This design was run with modified .lib files in place of the original ASAP7 PDK's. Gate delays, capacitances and power were changed (see the excerpt below), so these are not the results of the original ASAP7. The PDK's .lef, .gds and wire RC files are unchanged.

===== src/rtl/sar_pkg.sv =====
// Shared types and constants for the successive-approximation search controller.
package sar_pkg;

    localparam int STEPS_W     = 4;
    localparam int CMP_LAT_MAX = 3;

    typedef enum logic [2:0] {
        IDLE,
        WAIT,
        EVAL,
        DONE,
        ERR
    } sar_state_e;

    typedef enum logic [1:0] {
        HIT,
        GO_LOW,
        GO_HIGH,
        BAD
    } sar_act_e;

endpackage


===== src/rtl/sar_flag_decode.sv =====
// Turns the comparator's bigger/smaller/same flags into one search action.
// With SAR_ERR_CHECK_EN defined, any non-one-hot flag set decodes to BAD.
module sar_flag_decode
    import sar_pkg::*;
(
    input  logic     cmp_bigger_i,
    input  logic     cmp_smaller_i,
    input  logic     cmp_same_i,
    output sar_act_e act_o
);

    always_comb begin
        act_o = GO_HIGH;
`ifdef SAR_ERR_CHECK_EN
        if (!$onehot({cmp_bigger_i, cmp_smaller_i, cmp_same_i})) begin
            act_o = BAD;
        end else if (cmp_same_i) begin
            act_o = HIT;
        end else if (cmp_bigger_i) begin
            act_o = GO_LOW;
        end
`else
        // All-zero flags fall through to GO_HIGH, i.e. treated as "smaller".
        if (cmp_same_i) begin
            act_o = HIT;
        end else if (cmp_bigger_i) begin
            act_o = GO_LOW;
        end
`endif
    end

endmodule


===== src/rtl/sar_search_ctrl.sv =====
// Binary-search controller driving a guess into an external magnitude comparator.
// Optional SAR_ERR_CHECK_EN: inconsistent flags or an emptied range end in ERR.
//
// state | meaning
// IDLE  | after reset, waiting for start
// WAIT  | guess held while the comparator settles (CMP_LAT cycles)
// EVAL  | flags sampled, range narrowed, next guess formed
// DONE  | found valid, waiting for next start
// ERR   | comparator response inconsistent, waiting for next start
module sar_search_ctrl
    import sar_pkg::*;
#(
    parameter int WIDTH   = 4,
    parameter int CMP_LAT = 0
) (
    input  logic               clk,
    input  logic               rst_n,
    input  logic               start,
    input  logic               cmp_bigger,
    input  logic               cmp_smaller,
    input  logic               cmp_same,
    output logic [WIDTH-1:0]   guess,
    output logic               busy,
    output logic               done,
    output logic [WIDTH-1:0]   found,
    output logic [STEPS_W-1:0] steps,
    output logic               err
);

    localparam logic [WIDTH:0]   HI_INIT  = {1'b0, {WIDTH{1'b1}}};
    localparam logic [WIDTH:0]   ONE_EXT  = {{WIDTH{1'b0}}, 1'b1};
    localparam logic [STEPS_W-1:0] STEP_ONE = {{(STEPS_W-1){1'b0}}, 1'b1};
    localparam logic [1:0]       CNT_LOAD = (CMP_LAT > 0) ? 2'(CMP_LAT - 1) : 2'd0;
    localparam sar_state_e       STEP_ST  = (CMP_LAT > 0) ? WAIT : EVAL;

    sar_state_e         state_q, state_d;
    logic [WIDTH:0]     lo_q, lo_d;
    logic [WIDTH:0]     hi_q, hi_d;
    logic [WIDTH-1:0]   guess_q, guess_d;
    logic [WIDTH-1:0]   found_q, found_d;
    logic [STEPS_W-1:0] steps_q, steps_d;
    logic [1:0]         cnt_q, cnt_d;
    logic [WIDTH:0]     guess_ext;
    logic [WIDTH:0]     sum;
    logic               advance;
    logic               take_err;
    sar_act_e           act;

    sar_flag_decode u_flag_decode (
        .cmp_bigger_i  (cmp_bigger),
        .cmp_smaller_i (cmp_smaller),
        .cmp_same_i    (cmp_same),
        .act_o         (act)
    );

    assign guess_ext = {1'b0, guess_q};

    always_comb begin
        state_d  = state_q;
        lo_d     = lo_q;
        hi_d     = hi_q;
        guess_d  = guess_q;
        found_d  = found_q;
        steps_d  = steps_q;
        cnt_d    = cnt_q;
        sum      = '0;
        advance  = 1'b0;
        take_err = 1'b0;

        case (state_q)
            IDLE, DONE, ERR: begin
                if (start) begin
                    lo_d    = '0;
                    hi_d    = HI_INIT;
                    steps_d = '0;
                    guess_d = HI_INIT[WIDTH:1];
                    cnt_d   = CNT_LOAD;
                    state_d = STEP_ST;
                end
            end
            WAIT: begin
                if (cnt_q == 2'd0) begin
                    state_d = EVAL;
                end else begin
                    cnt_d = cnt_q - 2'd1;
                end
            end
            EVAL: begin
                steps_d = steps_q + STEP_ONE;
                case (act)
                    HIT: begin
                        found_d = guess_q;
                        state_d = DONE;
                    end
                    GO_LOW: begin
                        // guess==lo means hi would drop below lo: range exhausted.
                        if (guess_ext == lo_q) begin
                            take_err = 1'b1;
                        end else begin
                            hi_d    = guess_ext - ONE_EXT;
                            advance = 1'b1;
                        end
                    end
                    GO_HIGH: begin
                        if (guess_ext == hi_q) begin
                            take_err = 1'b1;
                        end else begin
                            lo_d    = guess_ext + ONE_EXT;
                            advance = 1'b1;
                        end
                    end
                    default: take_err = 1'b1;
                endcase

                if (advance) begin
                    sum     = lo_d + hi_d;
                    guess_d = sum[WIDTH:1];
                    cnt_d   = CNT_LOAD;
                    state_d = STEP_ST;
                end

                if (take_err) begin
`ifdef SAR_ERR_CHECK_EN
                    found_d = '0;
                    state_d = ERR;
`else
                    found_d = guess_q;
                    state_d = DONE;
`endif
                end
            end
            default: state_d = IDLE;
        endcase
    end

    always_ff @(posedge clk or negedge rst_n) begin
        if (!rst_n) begin
            state_q <= IDLE;
            lo_q    <= '0;
            hi_q    <= HI_INIT;
            guess_q <= '0;
            found_q <= '0;
            steps_q <= '0;
            cnt_q   <= '0;
        end else begin
            state_q <= state_d;
            lo_q    <= lo_d;
            hi_q    <= hi_d;
            guess_q <= guess_d;
            found_q <= found_d;
            steps_q <= steps_d;
            cnt_q   <= cnt_d;
        end
    end

    assign guess = guess_q;
    assign found = found_q;
    assign steps = steps_q;
    assign busy  = (state_q == WAIT) || (state_q == EVAL);
    assign done  = (state_q == DONE) || (state_q == ERR);
    assign err   = (state_q == ERR);

endmodule


===== config.mk =====
export PLATFORM = asap7
export DESIGN_NAME = sar_search_ctrl
export DESIGN_NICKNAME = d
export VERILOG_FILES = /design/src/rtl/sar_pkg.sv /design/src/rtl/sar_flag_decode.sv /design/src/rtl/sar_search_ctrl.sv
export SDC_FILE = /design/constraint.sdc
export NUM_CORES = 1
export LEC_CHECK = 0
export BUFFER_PORTS_ARGS = -buffer_cell BUFx4_ASAP7_75t_R
export CORE_ASPECT_RATIO = 2
export CORE_MARGIN = 3
export CORE_UTILIZATION = 49
export CORNER = TC
export CTS_CLUSTER_SIZE = 20
export DETAILED_ROUTE_END_ITERATION = 8
export PLACE_DENSITY = 0.83
export REMOVE_ABC_BUFFERS = 1
export SETUP_SLACK_MARGIN = 5.0
export SYNTH_ARGS = -nofsm -noshare
export SYNTH_HDL_FRONTEND = slang
export SYNTH_SLANG_ARGS = --single-unit
export TC_NLDM_LIB_FILES = /design/modified/asap7sc7p5t_AO_RVT_TT_nldm_211120.lib /design/modified/asap7sc7p5t_INVBUF_RVT_TT_nldm_220122.lib /design/modified/asap7sc7p5t_OA_RVT_TT_nldm_211120.lib /design/modified/asap7sc7p5t_SIMPLE_RVT_TT_nldm_211120.lib /design/modified/asap7sc7p5t_SEQ_RVT_TT_nldm_220123.lib

===== constraint.sdc =====
# times in ps, capacitances in fF
create_clock -name clk -period 490 [get_ports clk]
set_input_delay 98 -clock clk [delete_from_list [all_inputs] [get_ports clk]]
set_output_delay 98 -clock clk [all_outputs]
set_load 1 [all_outputs]

===== asap7_excerpts/config.mk =====
# Some lines of asap7/config.mk
# A value set with ?= is a default, which the design's own settings replace.
export DONT_USE_CELLS          = *x1p*_ASAP7* *xp*_ASAP7*
export DONT_USE_CELLS          += SDF* ICG*
export MIN_ROUTING_LAYER       ?= M2
export MIN_CLK_ROUTING_LAYER   ?= M4
export MAX_ROUTING_LAYER       ?= M7

===== asap7_excerpts/tech.lef =====
# Some lines of asap7/lef/asap7_tech_1x_201209.lef
LAYER M2
  TYPE ROUTING ;
  DIRECTION HORIZONTAL ;
  WIDTH 0.018 ;
  PITCH 0.045 0.036 ;
END M2
LAYER M3
  TYPE ROUTING ;
  DIRECTION VERTICAL ;
  PITCH 0.036 ;
  WIDTH 0.018 ;
END M3
LAYER M4
  TYPE ROUTING ;
  DIRECTION HORIZONTAL ;
  PITCH 0.048 ;
  WIDTH 0.024 ;
END M4
LAYER M5
  TYPE ROUTING ;
  DIRECTION VERTICAL ;
  PITCH 0.048 ;
  WIDTH 0.024 ;
END M5
LAYER M6
  TYPE ROUTING ;
  DIRECTION HORIZONTAL ;
  PITCH 0.064 ;
  WIDTH 0.032 ;
END M6
LAYER M7
  TYPE ROUTING ;
  DIRECTION VERTICAL ;
  PITCH 0.064 ;
  WIDTH 0.032 ;
  TYPE ROUTING ;
  DIRECTION VERTICAL ;
END M7
# Some lines of asap7/lef/asap7sc7p5t_28_R_1x_220121a.lef
SITE asap7sc7p5t
  CLASS CORE ;
  SIZE 0.054 BY 0.270 ;
END asap7sc7p5t

===== asap7_excerpts/setRC.tcl =====
# Some lines of asap7/setRC.tcl
# Resistance in kohm and capacitance in fF, per um of wire. Final timing uses extracted values instead.
set_layer_rc -layer M2 -resistance 4.62311E-02 -capacitance 1.84542E-01
set_layer_rc -layer M3 -resistance 3.63251E-02 -capacitance 1.53955E-01
set_layer_rc -layer M4 -resistance 2.03083E-02 -capacitance 1.89434E-01
set_layer_rc -layer M5 -resistance 1.93005E-02 -capacitance 1.71593E-01
set_layer_rc -layer M6 -resistance 1.18619E-02 -capacitance 1.76146E-01
set_layer_rc -layer M7 -resistance 1.25311E-02 -capacitance 1.47030E-01
set_wire_rc -signal -resistance 3.23151E-02 -capacitance 1.73323E-01
set_wire_rc -clock -resistance 5.13971E-02 -capacitance 1.44549E-01

===== asap7_excerpts/modified/cells.lib =====
/* modified .lib: these are not the original PDK's values */
/* Excerpt of the modified library that the flow read. Cells: for some kinds of gate, the type with
   the most total area after synthesis (run 1). Some cells of the worst setup path after layout (run
   1) are included. Some of that path's arcs have their delay table, with only the index points near
   the path's slews and loads. Of an arc's conditions, only those that set its delay on the path are
   kept. Further tables are examples, with their first few index points only. Units and nominal
   conditions, the same in each file, are given once. Everything else is left out. */
/* /design/modified/asap7sc7p5t_AO_RVT_TT_nldm_211120.lib (modified) */
library (asap7sc7p5t_AO_RVT_TT_nldm_211120) {
  delay_model : table_lookup;
  capacitive_load_unit (1,ff);
  leakage_power_unit : "1pW";
  time_unit : "1ps";
  voltage_unit : "1V";
  input_threshold_pct_fall : 50;
  input_threshold_pct_rise : 50;
  nom_voltage : 0.7;
  output_threshold_pct_fall : 50;
  output_threshold_pct_rise : 50;
  slew_lower_threshold_pct_fall : 10;
  slew_lower_threshold_pct_rise : 10;
  slew_upper_threshold_pct_fall : 90;
  slew_upper_threshold_pct_rise : 90;
  lu_table_template (delay_template_7x7_x1) {
    variable_1 : input_net_transition;
    variable_2 : total_output_net_capacitance;
  }
  cell (AO21x1_ASAP7_75t_R) {
    area : 0.08748;
    leakage_power () {
      value : 99.4931;
    }
    pin (Y) {
      direction : output;
      function : "(A1 * A2) + (B)";
      max_capacitance : 46.08;
    }
    pin (A1) {
      direction : input;
      capacitance : 0.511543;
      rise_capacitance : 0.511543;
      fall_capacitance : 0.503681;
    }
    pin (A2) {
      direction : input;
      capacitance : 0.524418;
      rise_capacitance : 0.524418;
      fall_capacitance : 0.524041;
    }
    pin (B) {
      direction : input;
      capacitance : 0.525078;
      rise_capacitance : 0.519349;
      fall_capacitance : 0.525078;
    }
  }
  cell (AO221x1_ASAP7_75t_R) {
    area : 0.1458;
    pin (Y) {
      direction : output;
      function : "(A1 * A2) + (B1 * B2) + (C)";
      max_capacitance : 46.08;
      timing () {
        related_pin : "C";
        timing_sense : positive_unate;
        timing_type : combinational;
        when : "(A1 * !A2 * B1 * !B2)";
        cell_fall (delay_template_7x7_x1) {
          index_1 ("5, 10");
          index_2 ("0.72, 1.44");
          values ( \
            "38.7231, 43.4527", \
            "40.3582, 45.1086" \
          );
        }
      }
    }
    pin (A1) {
      direction : input;
      capacitance : 0.434157;
      rise_capacitance : 0.427727;
      fall_capacitance : 0.434157;
    }
    pin (A2) {
      direction : input;
      capacitance : 0.402598;
      rise_capacitance : 0.400561;
      fall_capacitance : 0.402598;
    }
    pin (B1) {
      direction : input;
      capacitance : 0.476409;
      rise_capacitance : 0.476233;
      fall_capacitance : 0.476409;
    }
    pin (B2) {
      direction : input;
      capacitance : 0.446158;
      rise_capacitance : 0.446158;
      fall_capacitance : 0.441053;
    }
    pin (C) {
      direction : input;
      capacitance : 0.443125;
      rise_capacitance : 0.437232;
      fall_capacitance : 0.443125;
    }
  }
}
/* /design/modified/asap7sc7p5t_INVBUF_RVT_TT_nldm_220122.lib (modified) */
library (asap7sc7p5t_INVBUF_RVT_TT_nldm_211120) {
  lu_table_template (delay_template_7x7_x1) {
    variable_1 : input_net_transition;
    variable_2 : total_output_net_capacitance;
  }
  power_lut_template (power_template_7x7_x1) {
    variable_1 : input_transition_time;
    variable_2 : total_output_net_capacitance;
  }
  cell (BUFx2_ASAP7_75t_R) {
    area : 0.0729;
    leakage_power () {
      value : 75.0343;
    }
    pin (Y) {
      direction : output;
      function : "A";
      max_capacitance : 92.16;
    }
    pin (A) {
      direction : input;
      capacitance : 0.400709;
      rise_capacitance : 0.400709;
      fall_capacitance : 0.400672;
    }
  }
  cell (BUFx6f_ASAP7_75t_R) {
    area : 0.1458;
    pin (Y) {
      direction : output;
      function : "A";
      max_capacitance : 184.32;
      timing () {
        related_pin : "A";
        timing_sense : positive_unate;
        timing_type : combinational;
        cell_fall (delay_template_7x7_x1) {
          index_1 ("5, 10, 20");
          index_2 ("2.88, 5.76");
          values ( \
            "14.9045, 17.018", \
            "16.6247, 18.74", \
            "19.9848, 22.0702" \
          );
        }
      }
    }
    pin (A) {
      direction : input;
      capacitance : 0.902153;
      rise_capacitance : 0.901267;
      fall_capacitance : 0.902153;
    }
  }
  cell (INVx1_ASAP7_75t_R) {
    area : 0.04374;
    leakage_power () {
      value : 38.8807;
    }
    pin (Y) {
      direction : output;
      function : "!A";
      max_capacitance : 46.08;
      timing () {
        related_pin : "A";
        timing_sense : negative_unate;
        timing_type : combinational;
        cell_rise (delay_template_7x7_x1) {
          index_1 ("5, 10, 20, 40, 80");
          index_2 ("1.44, 2.88");
          values ( \
            "13.0889, 20.7154", \
            "15.4491, 23.0262", \
            "20.3072, 28.1489", \
            "27.5291, 37.554", \
            "37.404, 51.5251" \
          );
        }
      }
      internal_power () {
        related_pin : "A";
        rise_power (power_template_7x7_x1) {
          index_1 ("5, 10, 20");
          index_2 ("0.72, 1.44");
          values ( \
            "0.0838874, 0.0860823", \
            "0.0802035, 0.0822742", \
            "0.0789118, 0.0802208" \
          );
        }
      }
    }
    pin (A) {
      direction : input;
      capacitance : 0.545537;
      rise_capacitance : 0.545537;
      fall_capacitance : 0.545289;
    }
  }
}
/* /design/modified/asap7sc7p5t_OA_RVT_TT_nldm_211120.lib (modified) */
library (asap7sc7p5t_OA_RVT_TT_nldm_211120) {
  lu_table_template (delay_template_7x7_x1) {
    variable_1 : input_net_transition;
    variable_2 : total_output_net_capacitance;
  }
  power_lut_template (power_template_7x7_x1) {
    variable_1 : input_transition_time;
    variable_2 : total_output_net_capacitance;
  }
  cell (OA21x2_ASAP7_75t_R) {
    area : 0.10206;
    leakage_power () {
      value : 161.818;
    }
    pin (Y) {
      direction : output;
      function : "(A1 * B) + (A2 * B)";
      max_capacitance : 92.16;
      internal_power () {
        related_pin : "B";
        when : "(!A1 * A2)";
        rise_power (power_template_7x7_x1) {
          index_1 ("5, 10");
          index_2 ("1.44, 2.88, 5.76");
          values ( \
            "0.166483, 0.174528, 0.182691", \
            "0.162934, 0.170736, 0.179108" \
          );
        }
      }
    }
    pin (A1) {
      direction : input;
      capacitance : 0.477028;
      rise_capacitance : 0.470545;
      fall_capacitance : 0.477028;
    }
    pin (A2) {
      direction : input;
      capacitance : 0.503006;
      rise_capacitance : 0.502175;
      fall_capacitance : 0.503006;
    }
    pin (B) {
      direction : input;
      capacitance : 0.492482;
      rise_capacitance : 0.492482;
      fall_capacitance : 0.485995;
    }
  }
  cell (OA31x2_ASAP7_75t_R) {
    area : 0.2187;
    pin (Y) {
      direction : output;
      function : "(A1 * B1) + (A2 * B1) + (A3 * B1)";
      max_capacitance : 92.16;
      timing () {
        related_pin : "A3";
        timing_sense : positive_unate;
        timing_type : combinational;
        cell_fall (delay_template_7x7_x1) {
          index_1 ("10, 20, 40");
          index_2 ("1.44, 2.88");
          values ( \
            "25.9224, 29.6124", \
            "28.8815, 32.5543", \
            "34.2295, 38.0101" \
          );
        }
      }
    }
    pin (A1) {
      direction : input;
      capacitance : 0.75831;
      rise_capacitance : 0.744384;
      fall_capacitance : 0.75831;
    }
    pin (A2) {
      direction : input;
      capacitance : 0.762233;
      rise_capacitance : 0.749702;
      fall_capacitance : 0.762233;
    }
    pin (A3) {
      direction : input;
      capacitance : 0.91473;
      rise_capacitance : 0.91473;
      fall_capacitance : 0.913466;
    }
    pin (B1) {
      direction : input;
      capacitance : 0.431548;
      rise_capacitance : 0.431548;
      fall_capacitance : 0.424882;
    }
  }
}
/* /design/modified/asap7sc7p5t_SIMPLE_RVT_TT_nldm_211120.lib (modified) */
library (asap7sc7p5t_SIMPLE_RVT_TT_nldm_211120) {
  lu_table_template (delay_template_7x7_x1) {
    variable_1 : input_net_transition;
    variable_2 : total_output_net_capacitance;
  }
  cell (AND3x1_ASAP7_75t_R) {
    area : 0.08748;
    leakage_power () {
      value : 67.5092;
    }
    pin (Y) {
      direction : output;
      function : "(A * B * C)";
      max_capacitance : 46.08;
      timing () {
        related_pin : "A";
        timing_sense : positive_unate;
        timing_type : combinational;
        cell_rise (delay_template_7x7_x1) {
          index_1 ("5, 10");
          index_2 ("0.72, 1.44, 2.88");
          values ( \
            "33.5119, 39.299, 49.1959", \
            "35.4945, 41.3539, 51.1372" \
          );
        }
      }
    }
    pin (A) {
      direction : input;
      capacitance : 0.55437;
      rise_capacitance : 0.553756;
      fall_capacitance : 0.55437;
    }
    pin (B) {
      direction : input;
      capacitance : 0.519834;
      rise_capacitance : 0.519834;
      fall_capacitance : 0.508635;
    }
    pin (C) {
      direction : input;
      capacitance : 0.519153;
      rise_capacitance : 0.519153;
      fall_capacitance : 0.50692;
    }
  }
  cell (FAx1_ASAP7_75t_R) {
    area : 0.20412;
    leakage_power () {
      value : 129.435;
    }
    pin (CON) {
      direction : output;
      function : "(!A * !B) + (!A * !CI) + (!B * !CI)";
      max_capacitance : 46.08;
    }
    pin (SN) {
      direction : output;
      function : "(A * B * !CI) + (A * !B * CI) + (!A * B * CI) + (!A * !B * !CI)";
      max_capacitance : 46.08;
      timing () {
        related_pin : "CI";
        timing_sense : non_unate;
        timing_type : combinational;
        cell_fall (delay_template_7x7_x1) {
          index_1 ("20, 40, 80");
          index_2 ("0.72, 1.44");
          values ( \
            "58.5145, 78.218", \
            "67.646, 87.1667", \
            "81.761, 103.721" \
          );
        }
      }
    }
    pin (A) {
      direction : input;
      capacitance : 1.93658;
      rise_capacitance : 1.93269;
      fall_capacitance : 1.93658;
    }
    pin (B) {
      direction : input;
      capacitance : 2.11651;
      rise_capacitance : 2.11561;
      fall_capacitance : 2.11651;
    }
    pin (CI) {
      direction : input;
      capacitance : 1.58413;
      rise_capacitance : 1.58184;
      fall_capacitance : 1.58413;
    }
  }
  cell (NAND2x1_ASAP7_75t_R) {
    area : 0.08748;
    leakage_power () {
      value : 55.6537;
    }
    pin (Y) {
      direction : output;
      function : "(!A) + (!B)";
      max_capacitance : 46.08;
      timing () {
        related_pin : "A";
        timing_sense : negative_unate;
        timing_type : combinational;
        cell_rise (delay_template_7x7_x1) {
          index_1 ("5, 10");
          index_2 ("0.72, 1.44");
          values ( \
            "11.8299, 15.2091", \
            "13.7854, 17.2756" \
          );
        }
      }
    }
    pin (A) {
      direction : input;
      capacitance : 1.03969;
      rise_capacitance : 1.03969;
      fall_capacitance : 1.00167;
    }
    pin (B) {
      direction : input;
      capacitance : 1.03985;
      rise_capacitance : 1.03829;
      fall_capacitance : 1.03985;
    }
  }
  cell (NOR2x1_ASAP7_75t_R) {
    area : 0.08748;
    leakage_power () {
      value : 83.7041;
    }
    pin (Y) {
      direction : output;
      function : "(!A * !B)";
      max_capacitance : 46.08;
      timing () {
        related_pin : "A";
        timing_sense : negative_unate;
        timing_type : combinational;
        cell_rise (delay_template_7x7_x1) {
          index_1 ("5, 10, 20");
          index_2 ("0.72, 1.44");
          values ( \
            "8.07165, 10.5117", \
            "9.37932, 11.8386", \
            "11.4555, 14.1921" \
          );
        }
      }
    }
    pin (A) {
      direction : input;
      capacitance : 1.11151;
      rise_capacitance : 1.06975;
      fall_capacitance : 1.11151;
    }
    pin (B) {
      direction : input;
      capacitance : 1.12907;
      rise_capacitance : 1.12907;
      fall_capacitance : 1.12633;
    }
  }
  cell (OR3x1_ASAP7_75t_R) {
    area : 0.08748;
    leakage_power () {
      value : 77.0535;
    }
    pin (Y) {
      direction : output;
      function : "(A) + (B) + (C)";
      max_capacitance : 46.08;
      timing () {
        related_pin : "A";
        timing_sense : positive_unate;
        timing_type : combinational;
        cell_rise (delay_template_7x7_x1) {
          index_1 ("5, 10");
          index_2 ("0.72, 1.44");
          values ( \
            "17.4292, 21.4382", \
            "19.6243, 23.6257" \
          );
        }
      }
    }
    pin (A) {
      direction : input;
      capacitance : 0.455462;
      rise_capacitance : 0.455462;
      fall_capacitance : 0.453847;
    }
    pin (B) {
      direction : input;
      capacitance : 0.425858;
      rise_capacitance : 0.417142;
      fall_capacitance : 0.425858;
    }
    pin (C) {
      direction : input;
      capacitance : 0.426078;
      rise_capacitance : 0.416549;
      fall_capacitance : 0.426078;
    }
  }
  cell (TIEHIx1_ASAP7_75t_R) {
    area : 0.04374;
    leakage_power () {
      value : 0.561173;
    }
    pin (H) {
      direction : output;
      function : "1";
    }
  }
  cell (XOR2x2_ASAP7_75t_R) {
    area : 0.16038;
    leakage_power () {
      value : 201.008;
    }
    pin (Y) {
      direction : output;
      function : "(A * !B) + (!A * B)";
      max_capacitance : 92.16;
      timing () {
        related_pin : "A";
        timing_sense : positive_unate;
        timing_type : combinational;
        when : "!B";
        cell_rise (delay_template_7x7_x1) {
          index_1 ("5, 10");
          index_2 ("1.44, 2.88");
          values ( \
            "19.0378, 22.2665", \
            "20.0348, 23.2613" \
          );
        }
      }
    }
    pin (A) {
      direction : input;
      capacitance : 0.893212;
      rise_capacitance : 0.813973;
      fall_capacitance : 0.893212;
    }
    pin (B) {
      direction : input;
      capacitance : 0.94287;
      rise_capacitance : 0.94287;
      fall_capacitance : 0.935407;
    }
  }
}
/* /design/modified/asap7sc7p5t_SEQ_RVT_TT_nldm_220123.lib (modified) */
library (asap7sc7p5t_SEQ_RVT_TT_nldm_220123) {
  lu_table_template (delay_template_7x7) {
    variable_1 : input_net_transition;
    variable_2 : total_output_net_capacitance;
  }
  power_lut_template (passive_power_template_7x1) {
    variable_1 : input_transition_time;
  }
  cell (DFFASRHQNx1_ASAP7_75t_R) {
    area : 0.37908;
    leakage_power () {
      value : 305.868;
    }
    pin (QN) {
      direction : output;
      function : "IQN";
      max_capacitance : 46.08;
      timing () {
        related_pin : "CLK";
        timing_sense : non_unate;
        timing_type : rising_edge;
        cell_fall (delay_template_7x7) {
          index_1 ("20, 40, 80");
          index_2 ("0.72, 1.44, 2.88");
          values ( \
            "74.6008, 82.182, 93.9981", \
            "81.9562, 89.5465, 101.366", \
            "92.6147, 100.23, 112.053" \
          );
        }
      }
    }
    pin (CLK) {
      direction : input;
      capacitance : 0.384206;
      rise_capacitance : 0.384206;
      fall_capacitance : 0.38271;
      internal_power () {
        when : "(!D * !RESETN * !SETN * !QN)";
        rise_power (passive_power_template_7x1) {
          index_1 ("5, 10, 20");
          values ( \
            "0.264344, 0.261467, 0.256636" \
          );
        }
      }
    }
    pin (D) {
      direction : input;
      capacitance : 0.466194;
      rise_capacitance : 0.466194;
      fall_capacitance : 0.463767;
    }
    pin (RESETN) {
      direction : input;
      capacitance : 0.614026;
      rise_capacitance : 0.614026;
      fall_capacitance : 0.611979;
    }
    pin (SETN) {
      direction : input;
      capacitance : 0.895944;
      rise_capacitance : 0.894109;
      fall_capacitance : 0.895944;
    }
    ff (IQN,IQNN) {
      clear : "!SETN";
      clocked_on : "CLK";
      next_state : "!D";
      preset : "!RESETN";
    }
  }
}

Results with the modified .lib:
# [Word level (Yosys, flattened, before mapping)]
# Cells that the tools add are included.
[word_totals] reg_bits=27 out_inout_bits=15 elab_cells=76
[op_classes] n_eq_ne=13 n_reduce_logical=14 n_addsub=5 mux=37
[ops] op="$mux 5" count=8
[ops] op="$mux 4" count=5
[ops] op="$pmux 5 s2" count=2
[ops] op="$pmux 4 s2" count=2
[ops] op="$mux 3" count=5
[ops] op="$eq 4x5->1" count=2
[ops] op="$mux 2" count=5
[ops] op="$pmux 3 s3" count=1
[ops] op="$ne 2x2->1 const B" count=4
[ops] op="$eq 3x2->1 const B" count=2
[ops] op="$mux 1" count=6
[ops] op="$pmux 2 s3" count=1
[ops] op="$reduce_and 3->1" count=2
[ops] op="$add 4x1->5 const B" count=1
[ops] op="$add 5x5->5" count=1
[ops] op="$sub 4x1->5 const B" count=1
[ops] op="$add 4x1->4 const B" count=1
[ops] op="$logic_not 2->1" count=2
[ops] op="$ne 4x2->1 const B" count=1
[ops] op="$reduce_and 2->1" count=2
[ops] op="$reduce_and 4->1" count=1
[ops] op="$reduce_bool 2->1" count=2
[ops] op="$eq 3x1->1 const B" count=1
[ops] op="$eq 3x3->1 const B" count=1
[ops] op="other kinds (9)" count=10

# [Depth between registers and ports, before layout]
# Gate-level depths: netlist (run 1).
[logic_depth] ltp_word=8 depth_mapped=13

# [Cells and area by module]
# A second synthesis (run 1) with hierarchy kept.
[unflattened] cells_unflattened=209 hier_area_um2=27.921
[modules_own_cells] mod="sar_search_ctrl" cells_per_inst=206 instances=1 area_each_um2=27.629
[modules_own_cells] mod="sar_flag_decode" cells_per_inst=3 instances=1 area_each_um2=0.292

# [Worst setup path after synthesis (run 1)]
# Ideal clock, no wire load.
[synth_path] kind="register to register" startpoint="register guess_q[3], in the netlist guess[3]" endpoint="register guess_q[2], in the netlist guess[2]" t_arrival_ps=473.9 path_stages_with_launch=14 slack_ps=-9.7 t_required_ps=464.2 setup_time_ps=25.8 cell_sequence="DFFASRHQNx1 -> BUFx12f -> XNOR2x1 -> AND5x2 -> NOR2x2 -> OA21x2 -> AO221x1 -> INVx1 -> FAx1 -> INVx1 -> FAx1 -> XOR2x2 -> XNOR2x2 -> OA31x2"
[synth_via] elab_chain_len=7 word_cells_on_any_way=19
[synth_lines] element="start: declaration" line_no="sar_search_ctrl.sv:39" text="logic [WIDTH-1:0] guess_q, guess_d;"
[synth_lines] element="start signal: assignment" line_no="sar_search_ctrl.sv:149" text="guess_q <= guess_d;"
[synth_lines] element="$add 4x1->5 (tied with other cells)" line_no="sar_search_ctrl.sv:108" text="lo_d = guess_ext + ONE_EXT;"
[synth_lines] element="$mux 5, on equally long branches" line_no="sar_search_ctrl.sv:105, sar_search_ctrl.sv:97"
[synth_lines] element="$mux 5" line_no="sar_search_ctrl.sv:90" text="case (act)"
[synth_lines] element="$mux 5" line_no="sar_search_ctrl.sv:70" text="case (state_q)"
[synth_lines] element="$add 5x5->5" line_no="sar_search_ctrl.sv:116" text="sum = lo_d + hi_d;"
[synth_lines] element="$mux 4" line_no="sar_search_ctrl.sv:115" text="if (advance) begin"
[synth_lines] element="$pmux 4 s2" line_no="sar_search_ctrl.sv:70"
# Several ways; a longest one is shown, not always the timed one. The select of a mux whose other input is x is not followed.
# A chain may end at the register's enable or synchronous reset.

# [Final worst setup path (run 1)]
[layout_path] startpoint="register guess_q[0], in the netlist guess[0]" endpoint="register guess_q[1], in the netlist guess[1]"
# The elaborated chain is that of the path after synthesis.

# [The excerpt's cells in the synthesized netlist (run 1)]
[synth_cells_by_type] cell_type="DFFASRHQNx1" count=26 total_area_um2=9.856
[synth_cells_by_type] cell_type="OA21x2" count=13 total_area_um2=1.327
[synth_cells_by_type] cell_type="INVx1" count=28 total_area_um2=1.225
[synth_cells_by_type] cell_type="AO21x1" count=13 total_area_um2=1.137
[synth_cells_by_type] cell_type="NAND2x1" count=11 total_area_um2=0.962
[synth_cells_by_type] cell_type="BUFx2" count=12 total_area_um2=0.875
[synth_cells_by_type] cell_type="XOR2x2" count=5 total_area_um2=0.802
[synth_cells_by_type] cell_type="OR3x1" count=9 total_area_um2=0.787
[synth_cells_by_type] cell_type="AND3x1" count=6 total_area_um2=0.525
[synth_cells_by_type] cell_type="OA31x2" count=2 total_area_um2=0.437
[synth_cells_by_type] cell_type="FAx1" count=2 total_area_um2=0.408
[synth_cells_by_type] cell_type="NOR2x1" count=4 total_area_um2=0.350
[synth_cells_by_type] cell_type="BUFx6f" count=2 total_area_um2=0.292
[synth_cells_by_type] cell_type="AO221x1" count=1 total_area_um2=0.146
[synth_cells_by_type] cell_type="TIEHIx1" count=1 total_area_um2=0.044
[synth_cells_by_type] cell_type="other types (28)" count=66 total_area_um2=9.040
[synth_cells_by_type] cell_type="total" count=201 total_area_um2=28.212

# [Cell delays on the worst setup path of the routed design (run 1)]
# With extracted wires. A load is pins plus wire; the timer also models wire resistance, so a delay can differ from the table's value at that load.
[layout_launch] kind="register to register" launch_clock_arrival_ps=45.1
[layout_arcs] cell_type="DFFASRHQNx1" arc="CLK to QN" edge_in_out="rise to fall" input_wire_delay_ps=0.0 input_transition_ps=35.4 fanout=2 load_fF=1.11 arc_delay_ps=84.3 t_out_ps=129.4
[layout_arcs] cell_type="BUFx3" arc="A to Y" edge_in_out="fall to fall" input_wire_delay_ps=0.1 input_transition_ps=31.8 fanout=2 load_fF=3.39 arc_delay_ps=26.7 t_out_ps=156.2
[layout_arcs] cell_type="BUFx6f" arc="A to Y" edge_in_out="fall to fall" input_wire_delay_ps=0.3 input_transition_ps=12.7 fanout=4 load_fF=3.97 arc_delay_ps=18.1 t_out_ps=174.7
[layout_arcs] cell_type="AO222x2" arc="A1 to Y" edge_in_out="fall to fall" input_wire_delay_ps=0.3 input_transition_ps=9.1 fanout=2 load_fF=1.64 arc_delay_ps=58.1 t_out_ps=233.0
[layout_arcs] cell_type="OA31x2" arc="A3 to Y" edge_in_out="fall to fall" input_wire_delay_ps=0.2 input_transition_ps=21.6 fanout=2 load_fF=1.42 arc_delay_ps=29.2 t_out_ps=262.5
[layout_arcs] cell_type="OA21x2" arc="A1 to Y" edge_in_out="fall to fall" input_wire_delay_ps=0.2 input_transition_ps=13.8 fanout=1 load_fF=0.60 arc_delay_ps=25.0 t_out_ps=287.7
[layout_arcs] cell_type="AO221x1" arc="C to Y" edge_in_out="fall to fall" input_wire_delay_ps=0.0 input_transition_ps=8.8 fanout=1 load_fF=0.92 arc_delay_ps=41.3 t_out_ps=329.0
[layout_arcs] cell_type="INVx1" arc="A to Y" edge_in_out="fall to rise" input_wire_delay_ps=0.1 input_transition_ps=17.8 fanout=1 load_fF=1.63 arc_delay_ps=20.2 t_out_ps=349.3
[layout_arcs] cell_type="FAx1" arc="CI to CON" edge_in_out="rise to fall" input_wire_delay_ps=0.1 input_transition_ps=25.1 fanout=2 load_fF=1.46 arc_delay_ps=35.6 t_out_ps=385.0
[layout_arcs] cell_type="INVx1" arc="A to Y" edge_in_out="fall to rise" input_wire_delay_ps=0.1 input_transition_ps=48.5 fanout=1 load_fF=1.64 arc_delay_ps=31.1 t_out_ps=416.2
[layout_arcs] cell_type="FAx1" arc="CI to SN" edge_in_out="rise to fall" input_wire_delay_ps=0.1 input_transition_ps=35.9 fanout=1 load_fF=0.94 arc_delay_ps=71.7 t_out_ps=488.0
[layout_arcs] cell_type="BUFx3" arc="A to Y" edge_in_out="fall to fall" input_wire_delay_ps=0.1 input_transition_ps=47.2 fanout=1 load_fF=1.07 arc_delay_ps=27.4 t_out_ps=515.5
[layout_arcs] cell_type="AOI22x1" arc="B2 to Y" edge_in_out="fall to rise" input_wire_delay_ps=0.1 input_transition_ps=8.2 fanout=1 load_fF=0.53 arc_delay_ps=16.0 t_out_ps=531.7
[layout_path_end] t_arrival_ps=531.7 t_required_ps=515.7 slack_ps=-16.0

Results with the modified .lib:
==> run metrics, run 1 <==
outcome=complete, but fails checks; failing checks=setup timing; final number of hold-violating endpoints=0; Worst Hold Class=in2async; Die X=11.37 µm; H-tree depth=1; layout overhead on the synthesized area=27.91%; Cell Rows=38; DRC violations left=0; Die Y=16.73 µm; I/O pin count=21; Seq/Total Area, Yosys=34.94%; crit path DAT=532 ps; drt wl/cell=1.771 µm; commonest non-fill, non-tap cell in the layout=BUFx3; starting density of the core=51.96%; max-slew violation count=0; Syn Std Cell Area=28.21 µm²; final core utilization=66.46%; hold_buf cts=0; Reg power frac=23.3%; Avg Cell Area, Syn=0.1404 µm²; wire length on M2=167 µm; critical path data required time=516 ps; vias in the first global route=2016; Lkg Pwr=21.14 nW; CP endpoint kind=flip-flop; Post-synth top flop=DFFASRHQNx1; VDD IR-drop max=4.409 mV; fin crit share=103.3%; Placer Congestion=0.5341; Routed WL=625 µm; RSZ-0062 raised after global routing=true; largest net degree at the start of global routing=27; critical path peak fanout=4; Internal Dissipation=0.0002514 W; final setup fails=2; Final min period=506.0 ps; vias per inst=6.025; worst hold margin=39.66 ps; Worst-path clk slew=35 ps; most frequent cells in the layout=43 x BUFx3, 28 x INVx1, 26 x DFFASRHQNx1, 26 x TIEHIx1, 18 x BUFx4; Clock Sink Count=26; Worst Skew=4.277 ps; post_cts resized=0; WL M3=378 µm; Logic pwr share=71.2%; Max Clk Rate=1.976 GHz; M4 routed WL=56 µm; FF+latch count, synth=26; pre-CTS setup slack=-16.35 ps; TritonRoute pass-1 iters=2; P_sw=0.0001665 W; clock buffer count from CTS=3; PwrDens=11580 nW/µm²; ANT nets after route=0; post-synth cell types=43; clock latency on the worst-skew pair=45 ps; Overall Global Routing Usage=4.041%; global-route wire length before repair=977 µm; Final Cell Area=36.09 µm²; clock root cell=BUFx2; CTS tree=built; critical path type=reg2reg; layout cell share with drive strength beyond 1=42.24%; switching share of power=39.84%; routed via count=2127; Mapped Cells=201; PnR worst setup slack=-16.04 ps; Cell Area, Placed=35.60 µm²; HPWL Detailed=524.8 µm; n_diodes=0; max-cap viol count=0; clock group share of total power=5.5%; CORE AREA=54.30 µm²; DIE AREA=190.1 µm²; DRT iter0 DRCs=81; Max-slew headroom=73.50%; total grt overflow=0; clk buf depth=2; total power=0.0004179 W; CP startpoint kind=flip-flop; YS warnings=1; measured slew at the worst slew-check pin=84.79 ps; Post-synth ARST share=100.0%; Final nets=287; # port buffers=18
[metal layers]
layer  global-route usage (%)  share of wire, %  vias up
M1                          -                 -      798
M7                          0                 0        -
M6                          0                 0        0
M4                      1.159               9.0       24
M3                      9.835                60      131
M5                      1.419               3.5        0
M2                      6.750                27     1174
[layout make-up]
class,instances,area (µm²)
Sequential cell,26,9.856
Inverter,31,1.473
Fill cell,280,18.21
Timing Repair Buffer,64,6.036
Clock buffer,3,0.2187
Tap cell,76,2.216
Tie cell,27,1.181
Multi-Input combinational cell,126,15.10
[registers in the layout, indices dropped and copies added (netlist names)]
name	flops
guess	4
found	4
hi_q	5
cnt_q	2
state_q	2
steps	4
lo_q	5
[timing repair]
action,4_1_cts,5_1_grt
pin swaps,3,4
endpoints found under the setup margin,2,3
setup buffers,2,1
[power by group through the flow]
stage          Sequential [W]  Combinational (W)  Clock (W)
6_report            0.0000974           0.000298  0.0000228
5_1_grt             0.0000985           0.000312  0.0000245
4_1_cts             0.0000974           0.000298  0.0000233
3_5_place_dp        0.0000995           0.000294          0
3_3_place_gp        0.0000991           0.000291          0
2_1_floorplan        0.000114           0.000167          0
[critical path, cell delays in order (launching register included)]
cell,delay [ps]
DFFASRHQNx1,84
BUFx3,27
BUFx6f,18
AO222x2,58
OA31x2,29
OA21x2,25
AO221x1,41
INVx1,20
FAx1,36
INVx1,31
FAx1,72
BUFx3,27
AOI22x1,16
[synthesized netlist by cell type, types with 2 or more instances]
cell type	number	area (µm²)
INVx4	2	0.1750
FAx1	2	0.4082
AND3x1	6	0.5249
OR2x2	6	0.5249
OR3x2	2	0.2041
INVx1	28	1.225
BUFx12f	2	0.5249
BUFx2	12	0.8748
NOR2x1	4	0.3499
BUFx6f	2	0.2916
OA21x2	13	1.327
AOI21x1	2	0.2333
OA31x2	2	0.4374
NAND2x1	11	0.9623
OAI22x1	2	0.2916
OAI21x1	7	0.8165
AND2x2	4	0.3499
XNOR2x2	3	0.4811
OR3x1	9	0.7873
AO32x1	6	0.6998
AND4x1	3	0.3062
AOI22x1	5	0.7290
AO21x1	13	1.137
XNOR2x1	4	0.6998
DFFASRHQNx1	26	9.856
AOI211x1	2	0.3499
AO211x2	3	0.6998
XOR2x2	5	0.8019
[final timing paths]
path	from	end	slack, ps	cells after the start
max in group asynchronous	rst_n	hi_q[3]	395	1
max	guess[0]	guess[1]	-16	12
max reg2reg	guess[0]	guess[1]	-16	12
min reg2reg	hi_q[4]	hi_q[4]	79	2
min in group clk	hi_q[4]	hi_q[4]	79	2
min	rst_n	lo_q[0]	40	1
[cell families after synthesis]
logic type	count (synthesis)	share of synthesized area, %
AOI/OAI and AO/OA	62	27.91
xor gates and xnor gates	12	7.028
adders and majority gates	3	1.912
buffers and inverters	47	11.21
DFF	26	34.94
other	2	0.3101
and+or+nand+nor	49	16.69
[through the flow]
| step | cells | setup TNS (ps) |
|---|---|---|
| 2_1_floorplan | 210 | -106.0 |
| 3_3_place_gp | 347 | -27.57 |
| 3_5_place_dp | 347 | -22.67 |
| 4_1_cts | 352 | -26.70 |
| 5_1_grt | 353 | -60.93 |
| 6_report | 353 | -29.40 |
Note: power is estimated with default switching activity, not from simulation.
==> inputs of run 2 (changes only) <==
--- a/config.mk
+++ b/config.mk
@@ -8,13 +8,14 @@
 export BUFFER_PORTS_ARGS = -buffer_cell BUFx4_ASAP7_75t_R
 export CORE_ASPECT_RATIO = 2
 export CORE_MARGIN = 3
-export CORE_UTILIZATION = 49
+export CORE_UTILIZATION = 56
 export CORNER = TC
 export CTS_CLUSTER_SIZE = 20
 export DETAILED_ROUTE_END_ITERATION = 8
-export PLACE_DENSITY = 0.83
+export PLACE_DENSITY = 0.89
 export REMOVE_ABC_BUFFERS = 1
 export SETUP_SLACK_MARGIN = 5.0
+export SLEW_MARGIN = 25
 export SYNTH_ARGS = -nofsm -noshare
 export SYNTH_HDL_FRONTEND = slang
 export SYNTH_SLANG_ARGS = --single-unit
==> constraint.sdc (replaced) <==
# times in ps, capacitances in fF
create_clock -name clk -period 581 [get_ports clk]
set_input_delay 116.2 -clock clk [delete_from_list [all_inputs] [get_ports clk]]
set_output_delay 116.2 -clock clk [all_outputs]
set_load 1 [all_outputs]
Results with the modified .lib:
==> run 2 against run 1 <==
  * The run now ends clean
  * Worst hold slack gained 18 ps
  * Combinational power shrank 35%
  * Critical path depth shrank 1
  * Die area down 7.1%
  * Count of clock-buffer cells in the layout up 1
  * Cell area down 9.5%
  * Power fell by 26%
  * Sequential power shrank 5.1%
  * Clock skew increased by 0.17 ps
  * First-iteration DRC count fell by 31%
  * Critical endpoint is now guess[2]
  * Largest power group unchanged
==> run metrics, run 2 (synthesis results as in run 1) <==
outcome=finished clean; pre-CTS setup slack=39.34 ps (+55.69 ps); I/O pin count=21 (unchanged); crit path DAT=570 ps (+38 ps); layout cell share with drive strength beyond 1=33.61% (-8.6 points); Reg power frac=29.8% (+6.5 points); Lkg Pwr=18.13 nW (-14%); hold_buf cts=0 (unchanged); wire length on M2=173 µm (+3.6%); CORE AREA=48.29 µm² (-11%); global-route wire length before repair=918 µm (-6.0%); M4 routed WL=36 µm (-36%); Routed WL=571 µm (-8.6%); Internal Dissipation=0.0001776 W (-29%); CTS tree=built; RSZ-0062 raised after global routing=false; multi-input logic area=15.10 µm² (unchanged); PwrDens=9498 nW/µm² (-18%); vias per inst=6.054 (+0.48%); TritonRoute pass-1 iters=2 (unchanged); switching share of power=42.77% (+2.9 points); drt wl/cell=1.824 µm (+3.0%); DRT iter0 DRCs=56 (-31%); register area=9.856 µm² (unchanged); most frequent cells in the layout=28 x INVx1, 26 x DFFASRHQNx1, 26 x TIEHIx1, 18 x BUFx4; commonest non-fill, non-tap cell in the layout=INVx1; Max-slew headroom=53.35% (-20 points); critical path peak fanout=6 (+2); Logic pwr share=62.8% (-8.4 points); Final min period=540.8 ps (+34.74 ps); starting density of the core=58.42% (+6.5 points); clock buffer count from CTS=3 (unchanged); post_cts resized=0 (unchanged); largest registers=hi_q x5, lo_q x5; ANT nets after route=0 (unchanged); # fillers=271 (-3.2%); max-cap viol count=0 (unchanged); Final nets=250 (-13%); Die Y=16.04 µm (-4.1%); Die X=11.02 µm (-3.1%); critical path data required time=610 ps (+94 ps); Placer Congestion=0.5161 (-3.4%); clk buf depth=2 (unchanged); final setup fails=0 (-2); clock latency on the worst-skew pair=45 ps (about the same); PnR worst setup slack=40.22 ps (+56.26 ps); VDD IR-drop max=3.786 mV (-14%); P_sw=0.0001327 W (-20%); Cell Rows=36 (-5.3%); vias in the first global route=1875 (-7.0%); top sig layer=M5; total grt overflow=0 (unchanged); reg2reg path depth=11 (-1); measured slew at the worst slew-check pin=149.3 ps (+64.49 ps); clock group share of total power=7.4% (+1.9 points); layout overhead on the synthesized area=15.82%; clock root cell=BUFx2; CP startpoint kind=flip-flop; Max Clk Rate=1.849 GHz (-6.4%); DRC violations left=0 (unchanged); fin crit share=93.08% (-10 points); final number of hold-violating endpoints=0 (unchanged); DIE AREA=176.7 µm² (-7.1%); Worst-path clk slew=37 ps (about the same); HPWL Detailed=470.2 µm (-10%); n_diodes=0 (unchanged); CP endpoint kind=flip-flop; Overall Global Routing Usage=3.943% (-0.098 points); critical path type=reg2reg; total power=0.0003104 W (-26%); Worst Hold Class=in2async; routed via count=1895 (-11%); postcts setup bufs=0 (-2); setup TNS after final layout=0 ps (+29.40 ps); Clock Sink Count=26 (unchanged); Worst Skew=4.449 ps (+0.1723 ps); # port buffers=18 (unchanged); H-tree depth=1 (unchanged); WL M3=345 µm (-8.7%); largest net degree at the start of global routing=27 (unchanged); max-slew violation count=0 (unchanged)
-- run 2: changes by cell type in the layout (fill, tap and decap cells not counted), sizes merged --
cell  change
BUF      -36
-- run 2: layout make-up --
class / count / share of cell area, %
clock buffer: 4 / 1.026
inverter: 31 / 4.507
multi-input combinational: 126 / 46.23
sequential: 26 / 30.17
tap: 72 / 6.426
tie: 27 / 3.614
timing repair buffer: 27 / 8.032
-- run 2: worst max-delay path, cell delays in order, from the launching register on --
cell         delay (ps)
DFFASRHQNx1         112
XNOR2x1              32
AND5x2               80
OR2x2                43
AO221x1              39
INVx1                18
FAx1                 45
INVx1                32
FAx1                 43
XOR2x2               30
XNOR2x2              24
OA31x2               25
-- run 2: per-layer routing --
layer  global-route usage [%]  vias up
M4                     0.6746       12
M7                          0        -
M6                          0        0
M2                      6.943     1066
M5                      1.426        0
M1                          -      725
M3                      9.651       92
-- run 2: worst paths after layout --
kind	from	to	slack, ps
worst max-delay path	guess[2]	guess[2]	40
worst min-delay path	rst_n	hi_q[4]	57
worst max register to register	guess[2]	guess[2]	40
worst min register to register	hi_q[4]	hi_q[4]	74
max in group asynchronous	rst_n	hi_q[3]	467
min in group clk	hi_q[4]	hi_q[4]	74
-- run 2: through the flow --
| step | std cells | hold slack, ps | util [%] | area (µm²) |
|---|---|---|---|---|
| finish | 313 | 57.37 | 67.66 | 32.67 |
| CTS | 313 | 58.67 | 67.66 | 32.67 |
| detailed placement | 309 | 76.60 | 66.97 | 32.34 |
| floorplan | 210 | 71.98 | - | 27.61 |
| global route | 313 | 56.22 | 67.66 | 32.67 |
| global placement | 309 | 77.09 | 66.97 | 32.34 |
-- run 2: power by group through the flow --
stage	registers, W	logic (W)	clock network [W]
after global placement	0.0000937	0.000192	0
after global routing	0.0000937	0.000205	0.0000247
after detailed placement	0.0000942	0.000195	0
after CTS	0.0000924	0.000196	0.0000234
after floorplan	0.0000964	0.000141	0
final	0.0000924	0.000195	0.0000230
==> inputs of run 3 (changes only) <==
==> constraint.sdc (replaced) <==
# times in ps, capacitances in fF
create_clock -name clk -period 581 [get_ports clk]
set_input_delay 58.1 -clock clk [delete_from_list [all_inputs] [get_ports clk]]
set_output_delay 58.1 -clock clk [all_outputs]
set_load 1 [all_outputs]
Results with the modified .lib:
==> run 3 against run 2 <==
  * Cell area increased by 0.22%
  * Count of clock-buffer cells in the layout unchanged
  * Die area unchanged
  * Sequential cell count unchanged
  * Via count increased by 4.0%
  * Worst hold slack got worse by 43 ps
  * Fmax decreased by 0.35%
  * Non-clock buffer count increased by 1
  * Combinational power about the same
  * Cell count increased by 0.32%
  * Critical endpoint unchanged
  * Clock skew increased by 0.97 ps
==> run metrics, run 3 (synthesis results as in run 1) <==
pre-CTS setup slack=43.23 ps (+3.891 ps); vias per inst=6.274 (+3.6%); PnR worst setup slack=38.35 ps (-1.872 ps); H-tree depth=1 (unchanged); max-slew violation count=0 (unchanged); Final nets=251 (+0.40%); Placer Congestion=0.5185 (+0.47%); Most Crowded Layer GR=M3; layout cell share with drive strength beyond 1=33.88% (+0.27 points); # port buffers=18 (unchanged); commonest non-fill, non-tap cell in the layout=INVx1; slowest CP cell=DFFASRHQNx1; Max-slew headroom=51.86% (-1.5 points); DRC violations left=0 (unchanged); Routed WL=574 µm (+0.53%); drt wl/cell=1.828 µm (+0.21%); CTS tree=built; Overall Global Routing Usage=3.962% (+0.019 points); outcome=finished clean; Crit path largest cell delay=115 ps (+3 ps); postcts setup bufs=0 (unchanged); largest registers=hi_q x5, lo_q x5; setup TNS after final layout=0 ps (unchanged); R2R setup slack=38 ps (-2 ps); CP endpoint kind=flip-flop; switching share of power=42.74% (about the same); measured slew at the worst slew-check pin=154.0 ps (+4.765 ps); Internal Dissipation=0.0001777 W (about the same); WL M3=338 µm (-2.0%); clk buf depth=2 (unchanged); starting density of the core=58.42% (unchanged); total grt overflow=0 (unchanged); Die X=11.02 µm (unchanged); reg2reg path depth=11 (unchanged); total power=0.0003103 W (about the same); largest net degree at the start of global routing=27 (unchanged); clock buffer count from CTS=3 (unchanged); M3 Usage GRT=9.519% (-0.13 points); Final min period=542.6 ps (+1.872 ps); layout overhead on the synthesized area=16.07%; TritonRoute pass-1 iters=3 (+1); DRT iter0 DRCs=30 (-46%); final setup fails=0 (unchanged); Top delay family on crit path=simple AND/OR/NAND/NOR gates; Worst-path clk slew=39 ps (+3 ps); GR Layer Usage M4=0.8320% (+0.16 points); Worst Hold Class=in2async; M4 routed WL=41 µm (+14%); most frequent cells in the layout=28 x INVx1, 26 x DFFASRHQNx1, 26 x TIEHIx1, 18 x BUFx4; M2 Resource Use GR=6.922% (-0.021 points); Cell Rows=36 (unchanged); final number of hold-violating endpoints=0 (unchanged); CP startpoint kind=flip-flop; Clock Sink Count=26 (unchanged); n_diodes=0 (unchanged); routed via count=1970 (+4.0%); crit path DAT=573 ps (+3 ps); fin crit share=93.40% (+0.32 points); RSZ-0062 raised after global routing=false; reg2reg end=guess[2]; Die Y=16.04 µm (unchanged); P_sw=0.0001326 W (about the same); Logic pwr share=62.9% (about the same); clock root cell=BUFx2; I/O pin count=21 (unchanged); Reg power frac=29.7% (about the same); critical path peak fanout=6 (unchanged); VDD IR-drop max=4.358 mV (+15%); PwrDens=9477 nW/µm² (-0.22%); HPWL Detailed=470.5 µm (about the same); wire length on M2=170 µm (-1.7%); critical-path cell list=XNOR2x1 -> AND5x2 -> OR2x2 -> AO221x1 -> INVx1 -> FAx1 -> INVx1 -> FAx1 -> XOR2x2 -> XNOR2x2 -> OA31x2; Worst Skew=5.422 ps (+0.9725 ps); max-cap viol count=0 (unchanged); post_cts resized=0 (unchanged); RR Startpoint=guess[3]; Lkg Pwr=18.17 nW (+0.21%); clock group share of total power=7.4% (about the same); CORE AREA=48.29 µm² (unchanged); hold_buf cts=0 (unchanged); DIE AREA=176.7 µm² (unchanged); CP bufs+invs=2 (unchanged); global-route wire length before repair=931 µm (+1.4%); clock latency on the worst-skew pair=46 ps (about the same); critical path type=reg2reg; ANT nets after route=0 (unchanged); critical path data required time=611 ps (about the same); vias in the first global route=1904 (+1.5%); Max Clk Rate=1.843 GHz (-0.35%)
run 3: cell types whose count changed in the layout (fill, tap and decap cells not counted):
cell   change
BUFx2      +1
run 3: worst max-delay path by stage:
stage,startpoint,endpoint,depth (start not counted)
after detailed placement,guess[2],guess[2],11
after global placement,guess[3],guess[2],11
after CTS,guess[3],guess[2],11
after global routing,guess[3],guess[2],11
final,guess[3],guess[2],11
after floorplan,guess[3],guess[2],12
run 3: cell type report:
| class | instances | area [µm²] |
|---|---|---|
| flip-flops and latches | 26 | 9.856 |
| repair buffers | 28 | 2.697 |
| inverters | 31 | 1.473 |
| clock buffers | 4 | 0.3353 |
| tie cells | 27 | 1.181 |
| well taps | 72 | 2.100 |
| fillers | 273 | 15.54 |
| multi-input cells | 126 | 15.10 |
run 3: per-stage QoR:
| step | utilization [%] | std cells | hold WS (ps) | area (µm²) |
|---|---|---|---|---|
| global placement | 66.97 | 309 | 60.62 | 32.34 |
| floorplan | - | 210 | 23.43 | 27.61 |
| CTS | 67.66 | 313 | 2.167 | 32.67 |
| detailed placement | 66.97 | 309 | 60.02 | 32.34 |
| global route | 67.81 | 314 | 12.67 | 32.75 |
| finish | 67.81 | 314 | 14.05 | 32.75 |
run 3: power groups by stage:
stage / logic (W) / clock network (W) / registers [W]
after floorplan: 0.000141 / 0 / 0.0000964
after global placement: 0.000192 / 0 / 0.0000936
after detailed placement: 0.000195 / 0 / 0.0000940
after CTS: 0.000196 / 0.0000234 / 0.0000923
after global routing: 0.000205 / 0.0000248 / 0.0000934
final: 0.000195 / 0.0000231 / 0.0000921
run 3: layer usage:
layer	vias up	share of wire [%]
M1	728	-
M2	1108	30
M3	111	59
M4	23	7.1
M5	0	4.2
M6	0	0
M7	-	0
